==> config.mk <==
export PLATFORM = asap7
export DESIGN_NAME = da_dct_mac
export DESIGN_NICKNAME = d
export VERILOG_FILES = /design/src/rtl/da_pkg.sv /design/src/rtl/da_coef_rom.sv /design/src/rtl/da_dct_mac.sv
export SDC_FILE = /design/constraint.sdc
export NUM_CORES = 1
export LEC_CHECK = 0
export BUFFER_PORTS_ARGS = -buffer_cell BUFx2_ASAP7_75t_R
export CORE_UTILIZATION = 28
export CORNER = BC
export DETAILED_ROUTE_END_ITERATION = 6
export PLACE_DENSITY_LB_ADDON = 0.25
export SYNTH_ARGS = -nofsm -noshare
export SYNTH_HDL_FRONTEND = slang
export SYNTH_SLANG_ARGS = --single-unit
==> constraint.sdc <==
# times in ps, capacitances in fF
create_clock -name clk -period 300 [get_ports clk]
set_clock_uncertainty 20 [all_clocks]
set_input_delay 15 -clock clk [delete_from_list [all_inputs] [get_ports clk]]
set_output_delay 15 -clock clk [all_outputs]
set_load 1 [all_outputs]
==> src/rtl/da_pkg.sv <==
// Shared types and elaboration-time helpers for the distributed-arithmetic DCT datapath.
// da_entry builds one subset-sum ROM word from a packed coefficient vector.
package da_pkg;

    typedef enum logic [1:0] {IDLE, SHIFT, DONE} state_e;

    localparam logic [15:0] C4_Q14 = 16'h2D41;

    // Widest packed coefficient vector da_entry can consume.
    localparam int unsigned COEF_MAX_W = 4096;

    function automatic int unsigned rw_f(input int unsigned cw, input int unsigned n);
        return cw + $clog2(n);
    endfunction

    function automatic int unsigned aw_f(input int unsigned cw, input int unsigned n,
                                         input int unsigned dw);
        return rw_f(cw, n) + dw;
    endfunction

    // Sum of C[r][k] for every k whose address bit a[n-1-k] is set, sign-extended to 64 bits.
    function automatic logic [63:0] da_entry(input logic [COEF_MAX_W-1:0] coef,
                                             input int unsigned n, input int unsigned cw,
                                             input int unsigned r, input int unsigned a);
        logic [63:0] sum;
        logic [63:0] elem;
        logic [63:0] mask;
        sum  = '0;
        mask = (64'd1 << cw) - 64'd1;
        for (int unsigned k = 0; k < n; k++) begin
            if (a[n-1-k]) begin
                elem = 64'(coef >> ((r * n + k) * cw)) & mask;
                if (elem[cw-1]) begin
                    elem = elem | ~mask;
                end
                sum = sum + elem;
            end
        end
        return sum;
    endfunction

endpackage

==> src/rtl/da_coef_rom.sv <==
// Combinational subset-sum coefficient ROM, one 2^N-entry bank per coefficient row.
// Rows at or beyond ROWS read as zero.
module da_coef_rom
    import da_pkg::*;
#(
    parameter int unsigned N    = 4,
    parameter int unsigned CW   = 16,
    parameter int unsigned ROWS = 8,
    parameter logic [ROWS*N*CW-1:0] COEF = '0,
    localparam int unsigned RW  = rw_f(CW, N),
    localparam int unsigned RSW = (ROWS > 1) ? $clog2(ROWS) : 1
) (
    input  logic [RSW-1:0] row,
    input  logic [N-1:0]   addr,
    output logic [RW-1:0]  entry
);

    localparam int unsigned BANK  = 2 ** N;
    localparam int unsigned DEPTH = ROWS * BANK;
    localparam logic [COEF_MAX_W-1:0] COEF_X = COEF_MAX_W'(COEF);

    logic [RW-1:0] rom_tbl [DEPTH];

    for (genvar i = 0; i < DEPTH; i++) begin : g_entry
        localparam logic [63:0] E = da_entry(COEF_X, N, CW, i / BANK, i % BANK);
        assign rom_tbl[i] = E[RW-1:0];
    end

    always_comb begin
        entry = '0;
        if (32'(row) < ROWS) begin
            entry = rom_tbl[{row, addr}];
        end
    end

endmodule

==> src/rtl/da_dct_mac.sv <==
// Bit-serial distributed-arithmetic dot product: one sample bit-plane per clock, LSB first,
// with the sample MSB plane subtracted for two's-complement weighting.
module da_dct_mac
    import da_pkg::*;
#(
    parameter int unsigned N    = 4,
    parameter int unsigned DW   = 8,
    parameter int unsigned CW   = 16,
    parameter int unsigned ROWS = 8,
    parameter logic [ROWS*N*CW-1:0] COEF = '0,
    localparam int unsigned RW  = rw_f(CW, N),
    localparam int unsigned AW  = aw_f(CW, N, DW),
    localparam int unsigned RSW = (ROWS > 1) ? $clog2(ROWS) : 1
) (
    input  logic                 clk,
    input  logic                 rst,
    input  logic                 in_valid,
    output logic                 in_ready,
    input  logic [N*DW-1:0]      x_in,
    input  logic [RSW-1:0]       row_sel,
    output logic                 out_valid,
    input  logic                 out_ready,
    output logic signed [AW-1:0] y,
    output logic                 out_err
);

    localparam int unsigned BW = (DW > 1) ? $clog2(DW) : 1;

    state_e                state_q, state_d;
    logic [BW-1:0]         b_q, b_d;
    logic signed [AW-1:0]  acc_q, acc_d;
    logic [N*DW-1:0]       x_q, x_d;
    logic [RSW-1:0]        row_q, row_d;
    logic                  err_q, err_d;

    logic [N-1:0]          rom_addr;
    logic [RW-1:0]         rom_entry;
    logic signed [AW-1:0]  term;

    da_coef_rom #(
        .N    (N),
        .CW   (CW),
        .ROWS (ROWS),
        .COEF (COEF)
    ) u_rom (
        .row   (row_q),
        .addr  (rom_addr),
        .entry (rom_entry)
    );

    // x[0] feeds the address MSB.
    always_comb begin
        rom_addr = '0;
        for (int k = 0; k < N; k++) begin
            rom_addr[N-1-k] = x_q[k*DW + int'(b_q)];
        end
        term = AW'($signed(rom_entry)) <<< b_q;
    end

    always_comb begin
        state_d = state_q;
        b_d     = b_q;
        acc_d   = acc_q;
        x_d     = x_q;
        row_d   = row_q;
        err_d   = err_q;
        unique case (state_q)
            IDLE: begin
                if (in_valid) begin
                    state_d = SHIFT;
                    x_d     = x_in;
                    row_d   = row_sel;
                    b_d     = '0;
                    acc_d   = '0;
                    err_d   = (32'(row_sel) >= ROWS);
                end
            end
            SHIFT: begin
                if (32'(b_q) == DW - 1) begin
                    acc_d   = acc_q - term;
                    state_d = DONE;
                end else begin
                    acc_d = acc_q + term;
                    b_d   = b_q + BW'(1);
                end
            end
            DONE: begin
                if (out_ready) begin
                    state_d = IDLE;
                end
            end
            default: state_d = IDLE;
        endcase
    end

    always_ff @(posedge clk) begin
        if (rst) begin
            state_q <= IDLE;
            b_q     <= '0;
            acc_q   <= '0;
            x_q     <= '0;
            row_q   <= '0;
            err_q   <= 1'b0;
        end else begin
            state_q <= state_d;
            b_q     <= b_d;
            acc_q   <= acc_d;
            x_q     <= x_d;
            row_q   <= row_d;
            err_q   <= err_d;
        end
    end

    assign in_ready  = (state_q == IDLE) && !rst;
    assign out_valid = (state_q == DONE);
    assign y         = acc_q;
    assign out_err   = err_q;

endmodule

==> After elaboration in Yosys (flattened, before gate mapping) <==
Memories as Yosys holds them, arrays and structs flattened.
Cells that the tools add are included.
{ "op_classes": {"n_addsub": 6, "n_lt_le_gt_ge": 5, "eq_ne": 7, "n_shift": 1, "muxes": 20, "bitwise": 1, "reduce_logical": 8} }
{ "ops": {"columns": ["op", "count"], "rows": [
  ["two-way mux 26 bit", 2],
  ["one-hot mux 26 bit (2 select lines)", 1],
  ["two-way mux 18 bit", 2],
  ["adder 26 bit", 1],
  ["<<< shifter 18 x 3 -> 26 bit", 1],
  ["subtractor 26 bit", 1],
  ["binary-select mux 1 bit (select 5 bit)", 3],
  ["adder 5 x 3 -> 6 bit (first input constant)", 2],
  ["less-than comparator 6 bit (second input constant)", 2],
  [">= comparator 8 bit (second input constant)", 1],
  ["inverter 7 -> 8 bit", 1],
  ["less-than comparator 3 x 6 -> 1 bit (second input constant)", 1],
  ["less-than comparator 5 x 6 -> 1 bit (second input constant)", 1],
  ["two-way mux 2 bit", 3],
  ["two-way mux 3 bit", 2],
  ["inequality test 2 bit (second input constant)", 3],
  ["one-hot mux 2 bit (3 select lines)", 1],
  ["one-hot mux 3 bit (2 select lines)", 1],
  ["AND reduction 3 bit", 2],
  ["adder 4 x 3 -> 5 bit (first input constant)", 1],
  ["two-way mux 1 bit", 4],
  ["AND reduction 2 bit", 2],
  ["adder 3 x 1 -> 3 bit (second input constant)", 1],
  ["binary-select mux 1 bit (select 3 bit)", 1],
  ["8 further kinds", 8]
]} }
{ "word_totals": {"ff_bits": 66, "romBits": 2304, "in_bits": 39, "out_inout_bits": 29, "wordCells": 54, "memories": 1} }
{ "memory_table": {"columns": ["name", "words", "width", "rd", "rd_clocked_by_memory_dff", "write_ports", "line", "source"], "rows": [
  ["(name not given)", 128, 18, 1, 0, 0, "da_coef_rom.sv:32", "entry = rom_tbl[{row, addr}];"]
]} }

==> Depth between registers and ports, before layout <==
Gate-level depths: netlist (run 1).
{ "logic_depth": {"ltp_word": 11, "mapped_depth": 4} }

==> By module <==
From an unflattened synthesis (run 1), not the netlist that was laid out.
{ "unflattened": {"cells_unflattened": 1032, "area_unflattened_um2": 119.469} }
{ "by_module_without_submodules": {"columns": ["module", "n_inst", "cells_each", "area_each_um2", "seq_area_each_um2"], "rows": [
  ["da_dct_mac", 1, 1013, 118.113, 19.246],
  ["da_coef_rom", 1, 19, 1.356, 0.000]
]} }

==> Worst setup path after synthesis (run 1) <==
OpenSTA, ideal clock, no wires.
{ "synth_path": {"path_kind": "reg-to-reg", "from": "reg state_q[1]", "to": "reg b_q[0]", "arrival_time_ps": 123.5, "t_required_ps": 264.8, "slack_ps": 141.3, "path_stages_with_launch": 4, "period_less_slack_ps": 158.7, "path_cell_list": "DFFHQNx1 NAND3x2 OA31x2 OA211x2"} }
{ "synth_via": {"elab_chain_cells": 3} }
{ "synth_rtl": {"columns": ["element", "line", "source"], "rows": [
  ["from (decl)", "da_dct_mac.sv:29", "state_e state_q, state_d;"],
  ["from (signal assigned)", "da_dct_mac.sv:105", "state_q <= state_d;"],
  ["equality test 2 x 1 -> 1 bit or zero test 2 bit (tied branches)", "da_dct_mac.sv:67", "unique case (state_q)"],
  ["inequality test 2 bit (no source line) or nonzero test 2 bit (tied branches)", null, null],
  ["AND reduction 3 bit (no source line)", null, null],
  ["to (signal assigned)", "da_dct_mac.sv:99", "b_q <= '0;"],
  ["to (signal assigned)", "da_dct_mac.sv:106", "b_q <= b_d;"],
  ["to (decl)", "da_dct_mac.sv:30", "logic [BW-1:0] b_q, b_d;"]
]} }
Parallel ways exist; a longest one is shown, timed or not.
A chain may end at the register's enable or synchronous reset.

==> Worst setup path after layout (run 1) <==
Same ends and word-level chain as after synthesis.

==> impl_metrics.yaml, run 1 <==
min_path:
  holdPathEnd: "state_q[1]"
  min_path_type: "input port to flip-flop"
  worstHoldStart: "out_ready"
  hold_depth: 6
power_and_ir_drop:
  power_frac_comb_pct: 7.0
  p_per_area_nw_per_um2: 12200
  clkPwrFrac_pct: 28.2
  power_frac_seq_pct: 64.8
  internal_power_uw: 169
  vdd_drop_max_mv: 2.20
  leakage_nw: 10.2
  p_sw_uw: 51.9
  p_sw_share_pct: 23.5
routing:
  viasPerCell: 4.67
  wl_um: 225
  num_vias: 897
  drtPass1Iterations: 2
  drtIter0Drc: 21
  wl_per_cell_um: 1.17
  drc_errors: 0
  ant_nets: 0
die:
  ios: 68
  rows: 26
  die_area_um2: 84.1
  initial_core_util_pct: 28.8
  core-area_um2: 50.0
  die_x_um: 9.17
  die_y_um: 9.17
setup_path:
  critPathKind: "flip-flop to flip-flop"
  reg2reg_from: "state_q[1]"
  crit_arrival_ps: 203
  critPathMaxFanout: 25
  crit_required_ps: 309
  cp-end-kind: "flip-flop"
  ff2ff_setup_slack_ps: 106
  reg2regPathDepth: 3
  r2r-end: "b_q[0]"
  crit_path_start_kind: "flip-flop"
placed_design:
  numPortBuffers: 28
  finalWeightedCongestion: 0.506
  place_area_um2: 17.3
  place_hpwl_um: 161
clocking:
  cts.reportedPaths.clkPinSlew_ps: 33
  clock_path_buffers: 2
  cts.sinks: 28
  cts_buffers: 3
  h-tree-depth: 1
  cts_root_buf: "BUFx2"
  cts_resized: 0
  cts_tree: "done"
  clock_latency_ps: 37
logic_synthesis:
  synth_top_cell_area_share_pct: 56.7
  syn_inst: 107
  synthTopCellsByCount: "29 x INVx1, 28 x DFFHQNx1, 27 x AND3x1, 6 x BUFx2"
  synth_top_cell_by_area: "DFFHQNx1"
  synth_seq_cells: 28
  ys_seq_area_share_pct: 56.7
  synth_warnings: 1
  synth.most_common_cell: "INVx1"
  synth_area_um2: 14.4
  synth_area_leaders: "DFFHQNx1 57%, AND3x1 16%, INVx1 8.8%"
  syn_avg_cell_area_um2: 0.135
  synth_flop_cell: "DFFHQNx1"
  synth_cell_types: 19
  async_flop_share_pct: 0
sta:
  period_needed_ps: 194
  rsz0062_at_grt: "false"
  setup_tns_ps: 0
  fin_crit_sh_pct: 64.8
  finalSetupViolCount: 0
  worst_slew_pin_slew_ps: 135
  relSlewSlack_pct: 57.8
  report.final.slew_viol_count: 0
  hold_viol_final: 0
  fmax_mhz: 5150
finish:
  diodes: 0
  layout.nets: 180
  final_area_um2: 18.2
  final_layout_size_suffix_gt1_share_pct: 32.9
  fillCellCount: 266
  area_growth_pct: 26.2
status:
  status: "finished clean"
grt:
  grt_pass1_vias: 884
  grt_max_degree: 29
  grt_overflow: 0
  globalRouteTotalUtil_pct: 3.56
  grt_pass1_wl_um: 384
job:
  maxCapViolCount: 0
-- critical path, stage by stage, from the launching register on --
cell	delay, ps
DFFHQNx1	60
NAND3x2	47
OA31x2	35
OA211x2	20
-- power groups by stage --
stage / Clock [mW] / Sequential (mW) / Combinational, mW
after global routing: 0.0674 / 0.144 / 0.0166
final: 0.0624 / 0.143 / 0.0155
after floorplan: 0 / 0.148 / 0.0153
after CTS: 0.0653 / 0.143 / 0.0156
after global placement: 0 / 0.149 / 0.0133
after detailed placement: 0 / 0.149 / 0.0135
-- final cells by class --
type / count / area, um2 / share of cell area (%)
Multi-Input combinational cell: 40 / 4.17 / 22.9
Timing Repair Buffer: 35 / 2.55 / 14.0
Tie cell: 4 / 0.175 / 0.962
Tap cell: 52 / 1.52 / 8.34
Sequential cell: 28 / 8.16 / 44.9
Inverter: 29 / 1.27 / 6.98
Clock buffer: 4 / 0.335 / 1.84
-- routing by layer --
| layer | up-vias | GRT usage (%) | routed length (um) |
|---|---|---|---|
| M7 | - | 0 | 0 |
| M6 | 0 | 0 | 0 |
| M5 | 0 | 1.20 | 8 |
| M4 | 18 | 2.30 | 17 |
| M3 | 47 | 6.48 | 100 |
| M2 | 447 | 7.46 | 97 |
| M1 | 385 | - | - |
-- cell usage in the layout, fill, tap and decap left out, types with 2 or more instances in the layout --
cell type / n
DFFHQNx1: 28
OA211x2: 2
BUFx2: 38
INVx1: 29
TIELOx1: 4
AND3x1: 27
-- sequential cells by signal, indices dropped and copies added, names as in the netlist --
| register | count |
|---|---|
| b_q | 3 |
| state_q | 2 |
| y | 23 |
-- kinds of logic after synthesis --
group | after synthesis | synth area share [%]
simple gates | 33 | 22.1
compound gates | 7 | 6.88
buf+inv | 38 | 14.1
other cells | 1 | 0.304
flops | 28 | 56.7
-- metrics by stage --
step                      hold slack, ps  utilization (%)  setup slack (ps)  total power, mW  instances
after detailed placement            5.47             34.6               107            0.162        181
final                               6.95             36.3               106            0.221        192
after CTS                           5.68             36.3               106            0.224        192
after global routing                6.80             36.3              98.4            0.228        192
after global placement              5.09             34.6               108            0.162        181
after floorplan                    -8.61                -               141            0.163        110
-- worst max-delay path by stage --
| stage | start | endpoint | cells after the start |
|---|---|---|---|
| finish | state_q[1] | b_q[0] | 3 |
| CTS | state_q[0] | b_q[0] | 3 |
| global placement | state_q[1] | b_q[0] | 3 |
| global route | state_q[1] | b_q[0] | 3 |
| detailed placement | state_q[1] | b_q[0] | 3 |
| floorplan | state_q[1] | b_q[0] | 3 |
-- what timing repair did --
action | 4_1_cts | 5_1_grt
hold buffers | 7 | 0
hold endpoints to repair | 26 | 0
setup buffers | 0 | 0
Note: power is estimated with default switching activity, not from simulation.
==> inputs of run 2 (changes only) <==
Clock period 300 ps to 190 ps, I/O delays scaled along.
==> impl_metrics.yaml, run 2 (synthesis gave the netlist of run 1 again) <==
die:
  ios: 68
  core-area_um2: 50.0
  die_y_um: 9.17
  die_x_um: 9.17
  rows: 26
  die_area_um2: 84.1
  initial_core_util_pct: 28.8
clocking:
  cts_buffers: 3
  cts.sinks: 28
  clock_latency_ps: 37
  cts.reportedPaths.clkPinSlew_ps: 32
  cts_setup_buffers: 0
  clock_path_buffers: 2
  h-tree-depth: 1
  cts_tree: "done"
  cts_root_buf: "BUFx2"
finish:
  multi_input_area_um2: 4.17
  layout.cells.non_filler: 194
  final_util_pct: 36.7
  final_layout_size_suffix_gt1_share_pct: 34.5
  diodes: 0
  regArea_um2: 8.18
  layout_common_cells: "38 x BUFx2, 29 x INVx1, 27 x AND3x1, 27 x DFFHQNx1, 4 x TIELOx1"
  largest_reg_flops: 23
  area_growth_pct: 27.5
  layout_commonest_cell: "BUFx2"
  final_area_um2: 18.4
  fillCellCount: 249
  layout.nets: 182
setup_path:
  crit_buf_inv: 2
  cp_slowest_stage_delay_ps: 59
  cp-end-kind: "output port"
  crit_family: "flip-flops"
  crit_required_ps: 161
  crit_slowest_cell: "DFFHQNx2"
  worstPathCellList: "INVx1 -> AND2x2 -> BUFx2"
  crit_arrival_ps: 149
  critPathKind: "flip-flop to output port"
  critPathMaxFanout: 7
  crit_path_start_kind: "flip-flop"
power_and_ir_drop:
  total_power_uw: 350
  vdd_drop_max_mv: 3.96
  leakage_nw: 10.4
  p_per_area_nw_per_um2: 19100
job:
  maxCapViolCount: 0
sta:
  report.final.slew_viol_count: 0
  hold_viol_final: 0
  worst_slew_pin_slew_ps: 53.8
  fin_crit_sh_pct: 94.0
  fmax_mhz: 5600
  whs_ps: 2.29
  rsz0062_at_grt: "false"
  finalSetupViolCount: 0
  period_needed_ps: 179
  relSlewSlack_pct: 83.2
  setup_tns_ps: 0
  fin_ws_ps: 11.4
routing:
  drtPass1Iterations: 2
  num_vias: 928
  ant_nets: 0
  wl_per_cell_um: 1.19
  wl_um: 230
  drtIter0Drc: 8
  viasPerCell: 4.78
  drc_errors: 0
grt:
  grt_overflow: 0
  globalRouteTotalUtil_pct: 3.53
  grt_pass1_vias: 890
  grt_max_degree: 25
  grt_pass1_wl_um: 385
placed_design:
  dpl.cell_count: 183
  place_area_um2: 17.5
  finalWeightedCongestion: 0.503
  numPortBuffers: 28
  place_ws_ps: 27.4
  place_hpwl_um: 165
min_path:
  min_path_type: "input port to flip-flop"
status:
  status: "finished clean"
[run 2: cell count changes in the layout (fill, tap and decap cells not counted)]
| cell | change |
|---|---|
| DFFHQNx1 | -1 |
| DFFHQNx2 | +1 |
| BUFx3 | +2 |
[run 2: layer usage]
layer | track usage (%) | vias to the layer above | wire (um)
M3 | 6.62 | 42 | 100
M1 | - | 389 | -
M5 | 1.40 | 0 | 11
M7 | 0 | - | 0
M6 | 0 | 0 | 0
M2 | 7.26 | 476 | 100
M4 | 2.01 | 21 | 17
[run 2: final cells by class]
type / instances / share of cell area, %
Tap cell: 52 / 8.25
Tie cell: 4 / 0.952
Clock buffer: 4 / 1.83
Inverter: 29 / 6.90
Sequential cell: 28 / 44.5
Multi-Input combinational cell: 40 / 22.7
Timing Repair Buffer: 37 / 14.8
[run 2: path summary, 6_finish.rpt]
check             start         end  slack [ps]  cells past startpoint
max          state_q[1]   out_valid          11                      3
min           out_ready  state_q[1]           2                      6
max reg2reg  state_q[1]      b_q[2]          26                      4
min reg2reg      b_q[2]      b_q[2]          20                      1
[run 2: repair_timing]
item / CTS / global route
hold endpoints to repair: 5 / 0
resized for setup: 0 / 1
hold buffers: 7 / 0
endpoints found under the setup margin: 0 / 1
[run 2: power by group]
part	internal, mW	switching, mW	total (mW)
Clock	0.0343	0.0638	0.0982
Combinational	0.0111	0.0148	0.0259
Sequential	0.223	0.00337	0.226
[run 2: worst register-to-register path, delay by kind of cell, from the launching register on]
family                 cells  stage delay, ps
AND/OR/NAND/NOR            2              39
buffers and inverters      1              27
flip-flops                 1              59
AO/OA/AOI/OAI              1              11
==> inputs of run 3 (changes only) <==
==> constraint.sdc (replaced) <==
# times in ps, capacitances in fF
create_clock -name clk -period 190 [get_ports clk]
set_clock_uncertainty 20 [all_clocks]
set_input_delay 28.5 -clock clk [delete_from_list [all_inputs] [get_ports clk]]
set_output_delay 28.5 -clock clk [all_outputs]
set_load 1 [all_outputs]
==> impl_metrics.yaml, run 3 (synthesis gave the netlist of run 1 again) <==
routing:
  viasPerCell: 4.75
  drc_errors: 0
  drtPass1Iterations: 3
  dr_wl_m4_um: 20
  route.m3.wl_um: 106
  wl_per_cell_um: 1.21
  num_vias: 917
  wl_m2_um: 98
  ant_nets: 0
  drtIter0Drc: 23
  wl_um: 234
setup_path:
  reg2regPathDepth: 5
  critPathMaxFanout: 7
  crit_family: "flip-flops"
  crit_slowest_cell: "DFFHQNx2"
  critPathKind: "flip-flop to output port"
  crit_path_start_kind: "flip-flop"
  reg2reg_from: "state_q[1]"
  startpoint: "state_q[0]"
  crit_required_ps: 142
  crit_end: "out_valid"
  cp_slowest_stage_delay_ps: 60
  crit_buf_inv: 1
  ff2ff_setup_slack_ps: 11
  worstPathCellList: "AND2x2 -> BUFx2"
  r2r-end: "y[8]"
  cp_num_cells: 2
  cp-end-kind: "output port"
  crit_arrival_ps: 135
clocking:
  clock_path_buffers: 2
  cts.sinks: 28
  cts_tree: "done"
  cts_buffers: 3
  cts_root_buf: "BUFx2"
  h-tree-depth: 1
  cts.reportedPaths.clkPinSlew_ps: 34
  clock_latency_ps: 38
sta:
  hold_viol_final: 0
  fin_ws_ps: 6.04
  report.final.slew_viol_count: 0
  fin_crit_sh_pct: 96.8
  relSlewSlack_pct: 84.1
  setup_tns_ps: 0
  fmax_mhz: 5440
  worst_slew_pin_slew_ps: 51.0
  finalSetupViolCount: 0
  period_needed_ps: 184
  rsz0062_at_grt: "false"
min_path:
  hold_depth: 5
  min_path_type: "input port to flip-flop"
power_and_ir_drop:
  p_per_area_nw_per_um2: 18700
  leakage_nw: 10.6
  vdd_drop_max_mv: 3.95
job:
  maxCapViolCount: 0
placed_design:
  numPortBuffers: 28
  finalWeightedCongestion: 0.505
  place_hpwl_um: 165
  place_ws_ps: 26.7
die:
  die_area_um2: 84.1
  rows: 26
  die_y_um: 9.17
  core-area_um2: 50.0
  die_x_um: 9.17
  initial_core_util_pct: 28.8
  ios: 68
finish:
  layout_commonest_cell: "BUFx2"
  final_layout_size_suffix_gt1_share_pct: 34.8
  area_growth_pct: 27.0
  largest_reg_flops: 23
  diodes: 0
  layout_common_cells: "35 x BUFx2, 29 x INVx1, 27 x AND3x1"
  layout.nets: 181
status:
  status: "finished clean"
grt:
  grt_pass1_vias: 877
  grt_pass1_wl_um: 393
  grt_max_degree: 28
  grt_overflow: 0
  globalRouteTotalUtil_pct: 3.63
-- run 3: repair_timing --
| item | 4_1_cts | 5_1_grt |
|---|---|---|
| endpoints found under the hold margin | 2 | 0 |
| setup buffers | 2 | 0 |
| hold buffers | 4 | 0 |
| setup endpoints to repair | 2 | 0 |
| resized for setup | 2 | 0 |
-- run 3: layout make-up --
cell class	count	area, um2
Inverter	29	1.27
Timing Repair Buffer	36	2.68
Fill cell	250	31.7
Multi-Input combinational cell	40	4.17
Clock inverter	1	0.0729
Sequential cell	28	8.19
Tie cell	4	0.175
Clock buffer	3	0.219
Tap cell	52	1.52
-- run 3: routing by layer --
metal	up-vias	GRT usage (%)	part of all wire, %
M5	0	1.20	3.8
M4	18	2.16	8.5
M7	-	0	0
M1	387	-	-
M6	0	0	0
M2	459	7.63	42
M3	53	6.73	45
-- run 3: worst min path at each step --
stage          slack [ps]    endpoint      start
6_report                8  state_q[1]  out_ready
3_3_place_gp           19  state_q[0]        rst
3_5_place_dp           19  state_q[0]        rst
5_1_grt                 7  state_q[1]  out_ready
2_1_floorplan           5  state_q[0]        rst
4_1_cts                 7  state_q[1]  out_ready
-- run 3: worst min-delay path, cell delays in order --
cell,delay [ps]
BUFx2,10
BUFx2,12
INVx1,5
AND3x1,11
OA21x2,15
-- run 3: metrics by stage --
step	hold WS (ps)	instances	cell area, um2	utilization, %	power (mW)
finish	8.15	193	18.3	36.6	0.343
global route	6.52	193	18.3	36.6	0.354
CTS	6.73	193	18.3	36.6	0.346
detailed placement	18.8	183	17.5	35.0	0.258
global placement	18.5	183	17.5	35.0	0.257
floorplan	4.89	110	14.5	-	0.257
-- run 3: power breakdown --
| group | internal [mW] | switching [mW] | leakage, nW | total, mW |
|---|---|---|---|---|
| sequential | 0.223 | 0.00338 | 4.70 | 0.227 |
| combinational | 0.0101 | 0.0146 | 5.69 | 0.0246 |
| clock | 0.0250 | 0.0668 | 0.179 | 0.0918 |
